===== config.mk =====
export PLATFORM = ihp-sg13g2
export DESIGN_NAME = rr_arbiter
export DESIGN_NICKNAME = d
export VERILOG_FILES = /design/src/rtl/rr_arbiter.sv
export SDC_FILE = /design/constraint.sdc
export NUM_CORES = 1
export LEC_CHECK = 0
export ABC_AREA = 1
export BUFFER_PORTS_ARGS = -buffer_cell sg13g2_buf_1
export CAP_MARGIN = 20
export CORE_UTILIZATION = 40
export CTS_CLUSTER_DIAMETER = 60
export DETAILED_ROUTE_END_ITERATION = 8
export PLACE_DENSITY = 0.53
export SYNTH_ARGS = -nofsm -noshare
export SYNTH_HDL_FRONTEND = slang
export SYNTH_SLANG_ARGS = --single-unit

===== constraint.sdc =====
create_clock -name clk_i -period 8.9 [get_ports clk_i]
set_input_delay 1.335 -clock clk_i [delete_from_list [all_inputs] [get_ports clk_i]]
set_output_delay 1.335 -clock clk_i [all_outputs]
set_load 0.03 [all_outputs]

===== src/rtl/rr_arbiter.sv =====
// rr_arbiter: round-robin arbiter for up to 32 requesters.
// A rotating pointer sets the starting priority. A grant is held until the
// owner raises done_i or the hold counter reaches MAX_HOLD cycles.

module rr_arbiter #(
   parameter int N        = 32,
   parameter int IDW      = 5,
   parameter int MAX_HOLD = 255
) (
   input  logic           clk_i,
   input  logic           rst_i,
   input  logic [N-1:0]   req_i,
   input  logic           done_i,
   output logic [N-1:0]   gnt_o,
   output logic [IDW-1:0] gnt_id_o,
   output logic           gnt_valid_o,
   output logic           timeout_o
);

   localparam logic [0:0] IDLE  = 1'b0;
   localparam logic [0:0] GRANT = 1'b1;

   logic [0:0]     state_q, state_d;
   logic [IDW-1:0] ptr_q, ptr_d;
   logic [15:0]    cnt_q, cnt_d;
   logic [N-1:0]   gnt_q, gnt_d;
   logic [IDW-1:0] id_q, id_d;
   logic           tmo_q, tmo_d;

   logic [IDW-1:0] winIdx;
   logic           winValid;
   logic [IDW-1:0] ptrNext;
   logic           holdExpired;

   // Find the first active request scanning upward from the pointer, wrapping at N-1.
   always_comb begin
      int             pos;
      logic [IDW-1:0] posIdx;
      winIdx   = '0;
      winValid = 1'b0;
      pos      = 0;
      posIdx   = '0;
      for (int i = 0; i < N; i++) begin
         pos = int'(ptr_q) + i;
         if (pos >= N) begin
            pos = pos - N;
         end
         posIdx = IDW'(pos);
         if (!winValid && req_i[posIdx]) begin
            winValid = 1'b1;
            winIdx   = posIdx;
         end
      end
   end

   assign ptrNext     = (id_q == IDW'(N - 1)) ? '0 : id_q + IDW'(1);
   assign holdExpired = (cnt_q == 16'(MAX_HOLD - 1));

   // Next-state logic: arbitrate in IDLE, hold and count in GRANT until release.
   always_comb begin
      state_d = state_q;
      ptr_d   = ptr_q;
      cnt_d   = cnt_q;
      gnt_d   = gnt_q;
      id_d    = id_q;
      tmo_d   = 1'b0;
      case (state_q)
         IDLE: begin
            if (winValid) begin
               state_d       = GRANT;
               gnt_d         = '0;
               gnt_d[winIdx] = 1'b1;
               id_d          = winIdx;
               cnt_d         = '0;
            end
         end
         GRANT: begin
            if (done_i || holdExpired) begin
               state_d = IDLE;
               gnt_d   = '0;
               id_d    = '0;
               cnt_d   = '0;
               ptr_d   = ptrNext;
               tmo_d   = !done_i;
            end else begin
               cnt_d = cnt_q + 16'd1;
            end
         end
         default: begin
            state_d = IDLE;
         end
      endcase
   end

   // State registers with synchronous reset that abandons any held grant silently.
   always_ff @(posedge clk_i) begin
      if (rst_i) begin
         state_q <= IDLE;
         ptr_q   <= '0;
         cnt_q   <= '0;
         gnt_q   <= '0;
         id_q    <= '0;
         tmo_q   <= 1'b0;
      end else begin
         state_q <= state_d;
         ptr_q   <= ptr_d;
         cnt_q   <= cnt_d;
         gnt_q   <= gnt_d;
         id_q    <= id_d;
         tmo_q   <= tmo_d;
      end
   end

   assign gnt_o       = gnt_q;
   assign gnt_id_o    = id_q;
   assign gnt_valid_o = |gnt_q;
   assign timeout_o   = tmo_q;

endmodule

Word-level counts from Yosys, hierarchy flattened
Cells that the tools add are included.
W data, S select, Z words.
{ "word_totals": {"input_bits": 35, "reg_bits": 60, "elab_cells": 387} }
{ "op_classes": {"addsub": 65, "magnitude_cmp": 66, "reduce_logical": 69, "n_mux": 175, "n_eq_ne": 4, "bitwise": 2} }
{ "ops": {"columns": ["operator", "count"], "rows": [
  ["$mux W5", 67],
  ["$lt A5 B6 Y1 const B", 33],
  ["$ge A6 B6 Y1 const B", 31],
  ["$bmux W1 S5", 32],
  ["$sub A5 B1 Y5 const B", 32],
  ["$add A5 B5 Y6 const B", 16],
  ["$mux W1", 67],
  ["$mux W32", 2],
  ["$pmux W32 S2", 1],
  ["$add A5 B4 Y6 const B", 8],
  ["$logic_and A1 B1 Y1", 32],
  ["$logic_not A1 Y1", 32],
  ["$mux W16", 2],
  ["$pmux W16 S2", 1],
  ["$reduce_or A32 Y1", 1],
  ["$add A5 B3 Y6 const B", 4],
  ["$add A16 B1 Y16 const B", 1],
  ["$eq A16 B8 Y1 const B", 1],
  ["$add A5 B2 Y6 const B", 2],
  ["$pmux W5 S2", 1],
  ["$add A5 B1 Y6 const B", 1],
  ["$ge A5 B6 Y1 const B", 1],
  ["$add A5 B1 Y5 const B", 1],
  ["$demux W1 S5", 1],
  ["9 further kinds", 11]
]} }

Longest topological paths before layout
Gate-level depths: netlist (run 1).
{ "depth": {"ltp_word": 104, "depth_mapped": 38, "depth_no_buf": 36} }

Worst setup path after synthesis (run 1)
No wires, ideal clock.
{ "synth_timing": {"path_kind": "input to register", "start": "in req_i[1]", "end": "reg id_q[2] (netlist: gnt_id_o[2])", "t_arrival_ps": 4421, "t_required_ps": 8782, "path_slack_ps": 4362, "path_stages": 30, "setup_time_ps": 118, "cell_sequence": "nand2_1 > nand2_1 > inv_1 > nand2_1 > nand3_1 > nand3_1 > nand3_1 > nand2_1 > nor2_2 > nand4_1 > nor3_2 > nand4_1 > nor3_2 > nand4_1 > nor3_2 > nand3_1 > nor3_2 > nand3_1 > nor3_2 > nand3_1 > nor2_1 > nand3_1 > nor2_2 > nand2_2 > inv_4 > nor2_2 > nor2_2 > buf_8 > buf_16 > a21o_1"} }
{ "synth_via": {"elab_chain_len": 98} }
{ "synth_lines": {"columns": ["element", "line_no", "rtl"], "rows": [
  ["start: declaration", "12", "input logic [N-1:0] req_i,"],
  ["$bmux W1 S5", "49", "if (!winValid && req_i[posIdx]) begin"],
  ["$mux W1 (implied by the code)", "49", null],
  ["$mux W1", "49", null],
  ["$logic_not A1 Y1", "49", null],
  ["$logic_and A1 B1 Y1", "49", null],
  ["$mux W1", "49", null],
  ["$logic_not A1 Y1", "49", null],
  ["$logic_and A1 B1 Y1", "49", null],
  ["[... 82 more ...]", null, null],
  ["$logic_not A1 Y1", "49", null],
  ["$logic_and A1 B1 Y1", "49", null],
  ["$mux W1", "49", null],
  ["$logic_not A1 Y1", "49", null],
  ["$logic_and A1 B1 Y1", "49", null],
  ["$mux W5 or $mux W1 (tied branches)", "49", null],
  ["$mux W5 or $ne A2 B2 Y1 (tied branches)", null, null],
  ["$pmux W5 S2 or $reduce_and A2 Y1 (tied branches)", null, null],
  ["end signal: assignment", "109", "id_q <= id_d;"],
  ["end: declaration", "27", "logic [IDW-1:0] id_q, id_d;"]
]} }
Several ways; a longest one is shown, not always the timed one. The select of a mux whose other input is x is not followed.
A chain may end at the register's enable or synchronous reset.

Worst setup path after layout (run 1)
{ "layout_timing": {"start": "reg ptr_q[0]", "end": "reg gnt_q[15] (netlist: gnt_o[15])"} }
{ "layout_via": {"elab_chain_len": 104} }
{ "layout_lines": {"columns": ["element", "line_no", "rtl"], "rows": [
  ["start: declaration", "24", "logic [IDW-1:0] ptr_q, ptr_d;"],
  ["start signal: assignment", "106", "ptr_q <= ptr_d;"],
  ["parallel branches: the longest is 104 deep, another holds $add A5 B1 Y6", null, null],
  ["end signal: assignment", "108", "gnt_q <= gnt_d;"],
  ["end: declaration", "26", "logic [N-1:0] gnt_q, gnt_d;"]
]} }
Parallel ways; which one is timed is not known. The select of a mux whose other input is x is not followed.

==> flow_summary.json, run 1 <==
{
  "switching_power_w": 0.0003029,
  "viasPerCell": 6.032,
  "core_sq_um": 29310,
  "powerDensity_nw_per_um2": 77.23,
  "numPortBuffers": 73,
  "min_path_type": "reg2reg",
  "placed_area_sq_um": 12620,
  "cts-hold-fix-buffers": 0,
  "die_w_um": 207.8,
  "fin_crit_sh_pct": 61.96,
  "startpoint": "ptr_q[0]$_SDFFE_PP0P_",
  "syn2layout_area_growth_pct": 12.20,
  "p_leak_nw": 1024,
  "crit_path_end_kind": "flop",
  "first_global_vias": 7501,
  "synth.area.mux_share_pct": 0.3040,
  "num_vias": 7636,
  "synth_compound_area_share_pct": 6.428,
  "clk_pin_slew_worst_paths_ns": 0.03,
  "clkSinkCount": 60,
  "total_power_w": 0.001035,
  "syn_area_per_cell_sq_um": 10.78,
  "pwr-share-clk_pct": 35.8,
  "cts_tree": "done",
  "drive_gt1_share_pct": 6.635,
  "slew-limit-headroom_pct": 78.92,
  "grt_antenna_before_repair": 0,
  "synth_cells": 1108,
  "max_freq_mhz": 181.3,
  "diodes": 0,
  "min_period_ns": 5.514,
  "num-fill-cells": 1956,
  "finalInstanceArea_sq_um": 13400,
  "cp-endpoint": "gnt_o[15]$_SDFFE_PP0P_",
  "clk_latency_ns": 0.30,
  "ys_warn_count": 1,
  "synthSimpleGateAreaFrac_pct": 55.79,
  "place_congestion": 0.5679,
  "rsz0062_at_grt": "false",
  "critPathLaunchType": "flop",
  "drt-initial-drc-count": 489,
  "ys_seq_area_share_pct": 24.62,
  "path_class": "reg2reg",
  "worstPathArrival_ns": 5.69,
  "dp_hpwl_um": 28260,
  "multiInputGateArea_sq_um": 7726,
  "cap_violations": 0,
  "fin_ws_ns": 3.386,
  "clockBufferDepth": 2,
  "synth-seq-cells": 60,
  "grt_pass1_wl_um": 49770,
  "slowest_delay_ns": 0.29,
  "rows": 45,
  "timing.rr.start": "ptr_q[0]$_SDFFE_PP0P_",
  "p_int_w": 0.0007306,
  "ant_nets": 0,
  "violations": "max-fanout violations",
  "h-tree-depth": 4,
  "tightest_slew_ns": 0.5286,
  "pre_cts_slack_ns": 3.188,
  "start_util_pct": 40.73,
  "post_drt_wl_per_cell_um": 25.88,
  "globalRouteOverflowTotal": 0,
  "synth_comb_area_leader": "simple AND/OR/NAND/NOR gates",
  "tapCellCount": 0,
  "synth_cell_types": 35,
  "dr.pass1.iters": 4,
  "combPwrFrac_pct": 27.3,
  "rrSetupSlack_ns": 3.39,
  "drv_fanout": 1,
  "reg2regPathDepth": 35,
  "fin_skew_ns": 0.01570,
  "drt_wl_total_um": 32760,
  "cp.required_ns": 9.08,
  "finalSetupViolCount": 0,
  "gr-usage-all-layers_pct": 10.28,
  "synth_xor_area_share_pct": 2.188,
  "die_h_um": 207.8,
  "drc": 0,
  "ios": 74,
  "ir_drop_mv": 2.506,
  "grt_max_degree": 17,
  "critPathSlowestCell": "dfrbpq_1",
  "cpMostUsedCell": "nand3_1",
  "cts_setup_buffers": 0,
  "netlist_area_sq_um": 11940,
  "status": "finished, violations left",
  "synth_top_flop_cell": "dfrbpq_1",
  "finalSetupTns_ns": 0,
  "cts-root-buf": "buf_8",
  "netSwitchingFraction_pct": 29.28,
  "cts.repair.resized": 0,
  "rr_endpoint": "gnt_o[15]$_SDFFE_PP0P_",
  "nets": 1299,
  "cts_made_buffers": 17,
  "slew_viol_final": 0,
  "crit_fanout": 8,
  "dieArea_sq_um": 43160,
  "seq_power_share_pct": 36.9,
  "regArea_sq_um": 2939,
  "hold_viol_final": 0
}
[worst max-delay path: cells and delay by family (launching register included)]
family	cells	cell delay, ns
simple gates	26	3.58
buf+inv	9	1.55
flops	1	0.29
[power by group through the flow]
stage,registers [W],logic [W],clock network [W]
after floorplan,0.000388,0.000201,0
after global placement,0.000385,0.000281,0
after detailed placement,0.000385,0.000278,0
after CTS,0.000382,0.000279,0.000376
after global routing,0.000383,0.000316,0.000390
final,0.000382,0.000282,0.000370
[sequential cells by signal, indices dropped and copies added, names as in the netlist]
register	flops
timeout_o	1
ptr_q	5
gnt_id_o	5
state_q	1
gnt_o	32
cnt_q	16
[kinds of logic after synthesis]
logic type / Yosys count
and+or+nand+nor: 791
buffers and inverters: 158
AOI/OAI and AO/OA: 78
DFF: 60
xor gates and xnor gates: 18
muxes: 2
other: 1
[Yosys cell counts (2+ instances only)]
cell type,instances,share of area (%)
and3_1,5,0.53
buf_4,8,0.97
buf_2,9,0.68
inv_2,7,0.43
inv_1,110,5.0
nand2b_1,27,2.1
nor3_1,38,2.9
nand3_1,194,15
nor2_1,136,8.3
mux2_1,2,0.30
nor3_2,8,1.1
nand2_2,30,2.7
buf_16,4,1.5
a21oi_2,2,0.24
o21ai_1,33,2.5
nor2b_1,22,1.7
nand3b_1,4,0.43
nor2b_2,4,0.43
buf_8,5,0.99
inv_4,3,0.27
nor4_1,11,1.0
xnor2_1,17,2.1
nand4_1,15,1.4
buf_1,12,0.73
a221oi_1,4,0.49
nand2_1,275,17
a22oi_1,3,0.27
nor2_2,13,1.2
a21o_1,6,0.64
and2_1,7,0.53
dfrbpq_1,60,25
a21oi_1,30,2.3
or2_1,2,0.15
[cell usage in the layout (no fill, tap or decap)]
cell	count
nand2_1	275
nand3_1	194
nor2_1	136
buf_1	116
inv_1	114
dfrbpq_1	60
tiehi	60
nor3_1	38
o21ai_1	33
nand2_2	30
a21oi_1	30
nand2b_1	27
nor2b_1	22
xnor2_1	17
buf_16	16
nand4_1	15
nor2_2	13
nor4_1	11
nor3_2	8
inv_2	7
and2_1	7
a21o_1	6
and3_1	5
nand3b_1	4
a221oi_1	4
nor2b_2	4
inv_4	3
a22oi_1	3
or2_1	2
mux2_1	2
a21oi_2	2
xor2_1	1
buf_8	1
[per-stage QoR]
step | hold WS [ns] | cells | utilization [%]
floorplan | 0.2619 | 1167 | -
finish | 0.2951 | 1266 | 45.70
detailed placement | 0.2912 | 1245 | 43.07
global placement | 0.2862 | 1245 | 43.07
global route | 0.3162 | 1266 | 45.70
CTS | 0.2983 | 1266 | 45.70
[how the worst min path moves through the flow]
stage,start,endpoint,slack [ns],cells past startpoint
after global routing,gnt_o[7]$_SDFFE_PP0P_,gnt_o[7]$_SDFFE_PP0P_,0.32,2
after CTS,cnt_q[15]$_SDFFE_PP0P_,cnt_q[15]$_SDFFE_PP0P_,0.30,1
after floorplan,cnt_q[15]$_SDFFE_PP0P_,cnt_q[15]$_SDFFE_PP0P_,0.26,1
after detailed placement,cnt_q[15]$_SDFFE_PP0P_,cnt_q[15]$_SDFFE_PP0P_,0.29,1
after global placement,cnt_q[15]$_SDFFE_PP0P_,cnt_q[15]$_SDFFE_PP0P_,0.29,1
final,cnt_q[15]$_SDFFE_PP0P_,cnt_q[15]$_SDFFE_PP0P_,0.30,1
[layer usage]
metal   routed length [um]  share of wire [%]  GRT usage (%)  up-vias
Metal1                   -                  -              -     3890
Metal4                1968                6.0         0.5138        2
Metal5                   3             0.0092              0        -
Metal2               16720                 51          25.88     3508
Metal3               14070                 43          15.81      236
[area by class of cell]
class	instances	area share, %
Clock buffer	17	5.594
Timing Repair Buffer	116	6.285
Clock inverter	4	0.1625
Tie cell	60	3.251
Inverter	120	5.093
Multi-Input combinational cell	889	57.67
Sequential cell	60	21.94
Note: power is estimated with default switching activity, not from simulation.
==> run 2, diff against run 1 <==
clock period = 5.1 ns   (was 8.9 ns; I/O delays follow)
==> run 2 against run 1 <==
The flow still finishes with violations (max-fanout violations). Global-route usage barely moved. Register-to-register slack got worse by 2.9 ns. Critical endpoint is now gnt_o[18]$_SDFFE_PP0P_. Largest power group unchanged. Critical path type unchanged. Wire length rose by 0.34%.
==> flow_summary.json, run 2 (synthesis gave the netlist of run 1 again) <==
{
  "status": "finished, violations left",
  "violations": "max-fanout violations",
  "ir_drop_mv": 4.393,
  "hold_viol_final": 0,
  "cts_tree": "done",
  "grt_max_degree": 17,
  "tightest_slew_ns": 0.4950,
  "largest_reg_flops": 32,
  "cp.required_ns": 5.27,
  "p_leak_nw": 1021,
  "numPortBuffers": 73,
  "rrSetupSlack_ns": 0.48,
  "combPwrFrac_pct": 27.7,
  "dieArea_sq_um": 43160,
  "min_path_type": "reg2reg",
  "die_w_um": 207.8,
  "h-tree-depth": 4,
  "min_period_ns": 4.625,
  "viasPerCell": 6.001,
  "slowest_delay_ns": 0.25,
  "pwr-share-clk_pct": 35.8,
  "drt-initial-drc-count": 467,
  "cpMostUsedCell": "nand2_1",
  "cp_top_family": "simple AND/OR/NAND/NOR gates",
  "diodes": 0,
  "grt_antenna_before_repair": 0,
  "drt_wl_total_um": 32870,
  "finalSetupViolCount": 0,
  "seq_power_share_pct": 36.5,
  "place_congestion": 0.5339,
  "critical_path_buf_inv_count": 5,
  "fin_ws_ns": 0.4751,
  "ios": 74,
  "critPathLaunchType": "flop",
  "first_global_vias": 7488,
  "worstPathArrival_ns": 4.79,
  "drc": 0,
  "timing.rr.start": "ptr_q[2]$_SDFFE_PP0P_",
  "clk_latency_ns": 0.31,
  "cp-endpoint": "gnt_o[18]$_SDFFE_PP0P_",
  "syn2layout_area_growth_pct": 13.72,
  "num-fill-cells": 1925,
  "rr_endpoint": "gnt_o[18]$_SDFFE_PP0P_",
  "p_int_w": 0.001280,
  "cts_made_buffers": 17,
  "num_vias": 7705,
  "ant_nets": 0,
  "critPathSlowestCell": "nand4_1",
  "gr-usage-all-layers_pct": 10.33,
  "wl_metal3_um": 15390,
  "wl_metal2_um": 15300,
  "drv_fanout": 1,
  "placed_area_sq_um": 12730,
  "reg2regPathDepth": 30,
  "slew-limit-headroom_pct": 80.26,
  "drive_gt1_share_pct": 7.165,
  "tapCellCount": 0,
  "post_drt_wl_per_cell_um": 25.60,
  "dr.pass1.iters": 5,
  "grt_pass1_wl_um": 50210,
  "crit_path_end_kind": "flop",
  "slew_viol_final": 0,
  "fin_crit_sh_pct": 90.68,
  "instances_no_fill": 1284,
  "switching_power_w": 0.0005387,
  "globalRouteOverflowTotal": 0,
  "die_h_um": 207.8,
  "fin_skew_ns": 0.01534,
  "powerDensity_nw_per_um2": 134.0,
  "netSwitchingFraction_pct": 29.60,
  "pre_cts_slack_ns": 0.3987,
  "crit_fanout": 8,
  "clockBufferDepth": 2,
  "max_freq_mhz": 216.2,
  "mostFrequentLayoutCells": "nand2_1 (274), nand3_1 (194), nor2_1 (136)",
  "final_common_cell": "nand2_1",
  "final_core_util_pct": 46.32,
  "start_util_pct": 40.73,
  "dp_hpwl_um": 28370,
  "cap_violations": 0,
  "finalSetupTns_ns": 0,
  "startpoint": "ptr_q[2]$_SDFFE_PP0P_",
  "clkSinkCount": 60,
  "path_class": "reg2reg",
  "core_sq_um": 29310,
  "wl_metal4_um": 2179,
  "rows": 45,
  "clk_pin_slew_worst_paths_ns": 0.03,
  "nets": 1317,
  "cts-root-buf": "buf_8",
  "worstSetupPathDepth": 30,
  "rsz0062_at_grt": "false",
  "finalInstanceArea_sq_um": 13580,
  "dp_cells": 1256
}
run 2: power groups by stage:
| stage | Sequential (W) | Combinational, W | Clock [W] |
|---|---|---|---|
| CTS | 0.000665 | 0.000493 | 0.000663 |
| floorplan | 0.000678 | 0.000350 | 0 |
| global placement | 0.000670 | 0.000496 | 0 |
| detailed placement | 0.000671 | 0.000492 | 0 |
| finish | 0.000665 | 0.000504 | 0.000651 |
| global route | 0.000666 | 0.000560 | 0.000684 |
run 2: layer usage:
layer	part of all wire, %	GRT usage (%)	vias up
Metal1	-	-	3935
Metal2	47	24.14	3477
Metal3	47	17.42	293
Metal4	6.6	0.4111	0
Metal5	0	0	-
run 2: worst min path at each step:
stage,start,endpoint,slack (ns),cells after the start
finish,cnt_q[15]$_SDFFE_PP0P_,cnt_q[15]$_SDFFE_PP0P_,0.29,1
CTS,cnt_q[15]$_SDFFE_PP0P_,cnt_q[15]$_SDFFE_PP0P_,0.30,1
detailed placement,cnt_q[15]$_SDFFE_PP0P_,cnt_q[15]$_SDFFE_PP0P_,0.29,1
global placement,cnt_q[15]$_SDFFE_PP0P_,cnt_q[15]$_SDFFE_PP0P_,0.29,1
global route,cnt_q[15]$_SDFFE_PP0P_,cnt_q[15]$_SDFFE_PP0P_,0.31,1
floorplan,cnt_q[15]$_SDFFE_PP0P_,cnt_q[15]$_SDFFE_PP0P_,0.26,1
run 2: what timing repair did:
item | in CTS | in global routing
hold endpoints to repair | 0 | 0
setup buffers | 0 | 7
setup endpoints to repair | 0 | 45
gates resized for setup | 0 | 1
hold buffers | 0 | 0
run 2: cell type report:
class	count	area (sq um)	area share, %
tie cells	60	435.5	3.207
multi-input cells	889	7729	56.93
clock inverters	4	21.77	0.1604
flip-flops and latches	60	2939	21.65
repair buffers	134	1020	7.510
clock buffers	17	749.3	5.519
inverters	120	682.2	5.025
run 2: stage by stage:
step	power (W)	hold slack, ns
3_3_place_gp	0.001166	0.2934
2_1_floorplan	0.001028	0.2619
6_report	0.001820	0.2907
5_1_grt	0.001910	0.3123
4_1_cts	0.001821	0.3000
3_5_place_dp	0.001162	0.2920
run 2: worst register-to-register path, delay by kind of cell (launching register included):
kind | cells | stage delay [ns]
and+or+nand+nor | 25 | 3.55
buffers and inverters | 5 | 0.78
DFF | 1 | 0.19
==> run 3, diff against run 2 <==
MAX_ROUTING_LAYER = Metal4   (was unset)
==> run 3 against run 2 <==
The run still ends with max-fanout violations unresolved. Total power is 0.15% lower. Sequential share of layout area is essentially flat. Count of clock-buffer cells in the layout unchanged.
==> flow_summary.json, run 3 (synthesis gave the netlist of run 1 again) <==
{
  "diodes": 0,
  "total_power_w": 0.001817,
  "slowest_delay_ns": 0.31,
  "critPathSlowestCell": "dfrbpq_1",
  "netSwitchingFraction_pct": 29.50,
  "ant_nets": 0,
  "cpMostUsedCell": "nand3_1",
  "h-tree-depth": 4,
  "clockBufferDepth": 2,
  "status": "finished, violations left",
  "dp_hpwl_um": 28370,
  "multiInputGateArea_sq_um": 7729,
  "cts-hold-fix-buffers": 0,
  "min_period_ns": 4.601,
  "worstPathArrival_ns": 4.77,
  "hold_viol_final": 0,
  "switching_power_w": 0.0005360,
  "dr.pass1.iters": 5,
  "nets": 1315,
  "slew_viol_final": 0,
  "ir_drop_mv": 5.933,
  "mostFrequentLayoutCells": "nand2_1 (274), nand3_1 (194), nor2_1 (136)",
  "rows": 45,
  "cp.required_ns": 5.27,
  "viasPerCell": 5.994,
  "cap_violations": 0,
  "finalSetupViolCount": 0,
  "final_common_cell": "nand2_1",
  "max_freq_mhz": 217.3,
  "fin_skew_ns": 0.01205,
  "dieArea_sq_um": 43160,
  "critPathLaunchType": "flop",
  "clk_latency_ns": 0.30,
  "grt_max_degree": 17,
  "p_leak_nw": 1021,
  "cts-root-buf": "buf_8",
  "largest_reg_flops": 32,
  "drive_gt1_share_pct": 7.176,
  "drt_wl_total_um": 32870,
  "gr-usage-all-layers_pct": 14.27,
  "rrSetupSlack_ns": 0.50,
  "num_vias": 7684,
  "start_util_pct": 40.73,
  "first_global_vias": 7548,
  "cts_tree": "done",
  "path_class": "reg2reg",
  "seq_power_share_pct": 36.6,
  "drv_fanout": 1,
  "crit_fanout": 8,
  "drt-initial-drc-count": 459,
  "place_congestion": 0.6639,
  "rr_endpoint": "gnt_o[18]$_SDFFE_PP0P_",
  "timing.rr.start": "ptr_q[0]$_SDFFE_PP0P_",
  "num-fill-cells": 1929,
  "globalRouteOverflowTotal": 0,
  "drc": 0,
  "fin_crit_sh_pct": 90.22,
  "core_sq_um": 29310,
  "rsz0062_at_grt": "false",
  "min_to": "cnt_q[15]$_SDFFE_PP0P_",
  "clkSinkCount": 60,
  "clk_pin_slew_worst_paths_ns": 0.03,
  "pwr-share-clk_pct": 35.8,
  "tightest_slew_ns": 0.5223,
  "finalSetupTns_ns": 0,
  "min_path_type": "reg2reg",
  "tapCellCount": 0,
  "grt_antenna_before_repair": 0,
  "holdPathStages": 1,
  "worstHoldStart": "cnt_q[15]$_SDFFE_PP0P_",
  "combPwrFrac_pct": 27.7,
  "die_h_um": 207.8,
  "ios": 74,
  "numPortBuffers": 73,
  "die_w_um": 207.8,
  "cts_made_buffers": 17,
  "grt_pass1_wl_um": 50260,
  "powerDensity_nw_per_um2": 134.0,
  "p_int_w": 0.001280,
  "violations": "max-fanout violations",
  "post_drt_wl_per_cell_um": 25.64,
  "reg2regPathDepth": 32,
  "slew-limit-headroom_pct": 79.17,
  "regArea_sq_um": 2939,
  "syn2layout_area_growth_pct": 13.60,
  "crit_path_end_kind": "flop"
}
## run 3: cell count changes in the layout (fill, tap and decap cells not counted)
cell / delta
buf_1: -2
## run 3: per-layer routing
metal / global-route usage (%) / vias up / wire [um] / part of all wire, %
Metal1: - / 3937 / - / -
Metal2: 23.97 / 3466 / 15340 / 47
Metal3: 17.38 / 281 / 15320 / 47
Metal4: 0.5960 / 0 / 2212 / 6.7
Metal5: - / - / 0 / 0
## run 3: layout make-up
type,count,area share (%)
timing repair buffer,132,7.411
clock buffer,17,5.525
clock inverter,4,0.1605
tie,60,3.211
sequential,60,21.67
inverter,120,5.030
multi-input combinational,889,56.99
## run 3: how the worst max path moves through the flow
stage	startpoint	to	slack (ns)
finish	ptr_q[0]$_SDFFE_PP0P_	gnt_o[18]$_SDFFE_PP0P_	0.50
CTS	ptr_q[2]$_SDFFE_PP0P_	gnt_o[7]$_SDFFE_PP0P_	0.38
global placement	ptr_q[2]$_SDFFE_PP0P_	gnt_o[3]$_SDFFE_PP0P_	0.48
detailed placement	ptr_q[2]$_SDFFE_PP0P_	gnt_o[3]$_SDFFE_PP0P_	0.40
floorplan	req_i[1]	gnt_id_o[2]$_SDFFE_PP0P_	1.13
global route	ptr_q[0]$_SDFFE_PP0P_	gnt_o[4]$_SDFFE_PP0P_	0.03
## run 3: worst max-delay path: cells and delay by family, from the launching register on
kind | cells | cell delay, ns
buffers and inverters | 5 | 0.66
flip-flops | 1 | 0.31
AO/OA/AOI/OAI | 1 | 0.14
AND/OR/NAND/NOR | 26 | 3.35
## run 3: power by group through the flow
stage | Combinational [W] | Clock, W | Sequential (W)
floorplan | 0.000350 | 0 | 0.000678
finish | 0.000503 | 0.000650 | 0.000665
CTS | 0.000493 | 0.000663 | 0.000665
detailed placement | 0.000492 | 0 | 0.000671
global placement | 0.000496 | 0 | 0.000670
global route | 0.000559 | 0.000684 | 0.000666
## run 3: timing repair
item,in CTS,in global routing
setup buffers,0,5
gates resized for setup,0,1
setup endpoints to repair,0,45
## run 3: through the flow
stage	std cells	utilization [%]	hold slack (ns)	setup slack [ns]	instance area, sq um
finish	1282	46.27	0.2877	0.4989	13560
floorplan	1167	-	0.2619	1.132	12370
global route	1282	46.27	0.3123	0.02801	13560
detailed placement	1256	43.42	0.2920	0.3987	12730
CTS	1277	46.05	0.3000	0.3754	13500
global placement	1256	43.42	0.2934	0.4811	12730
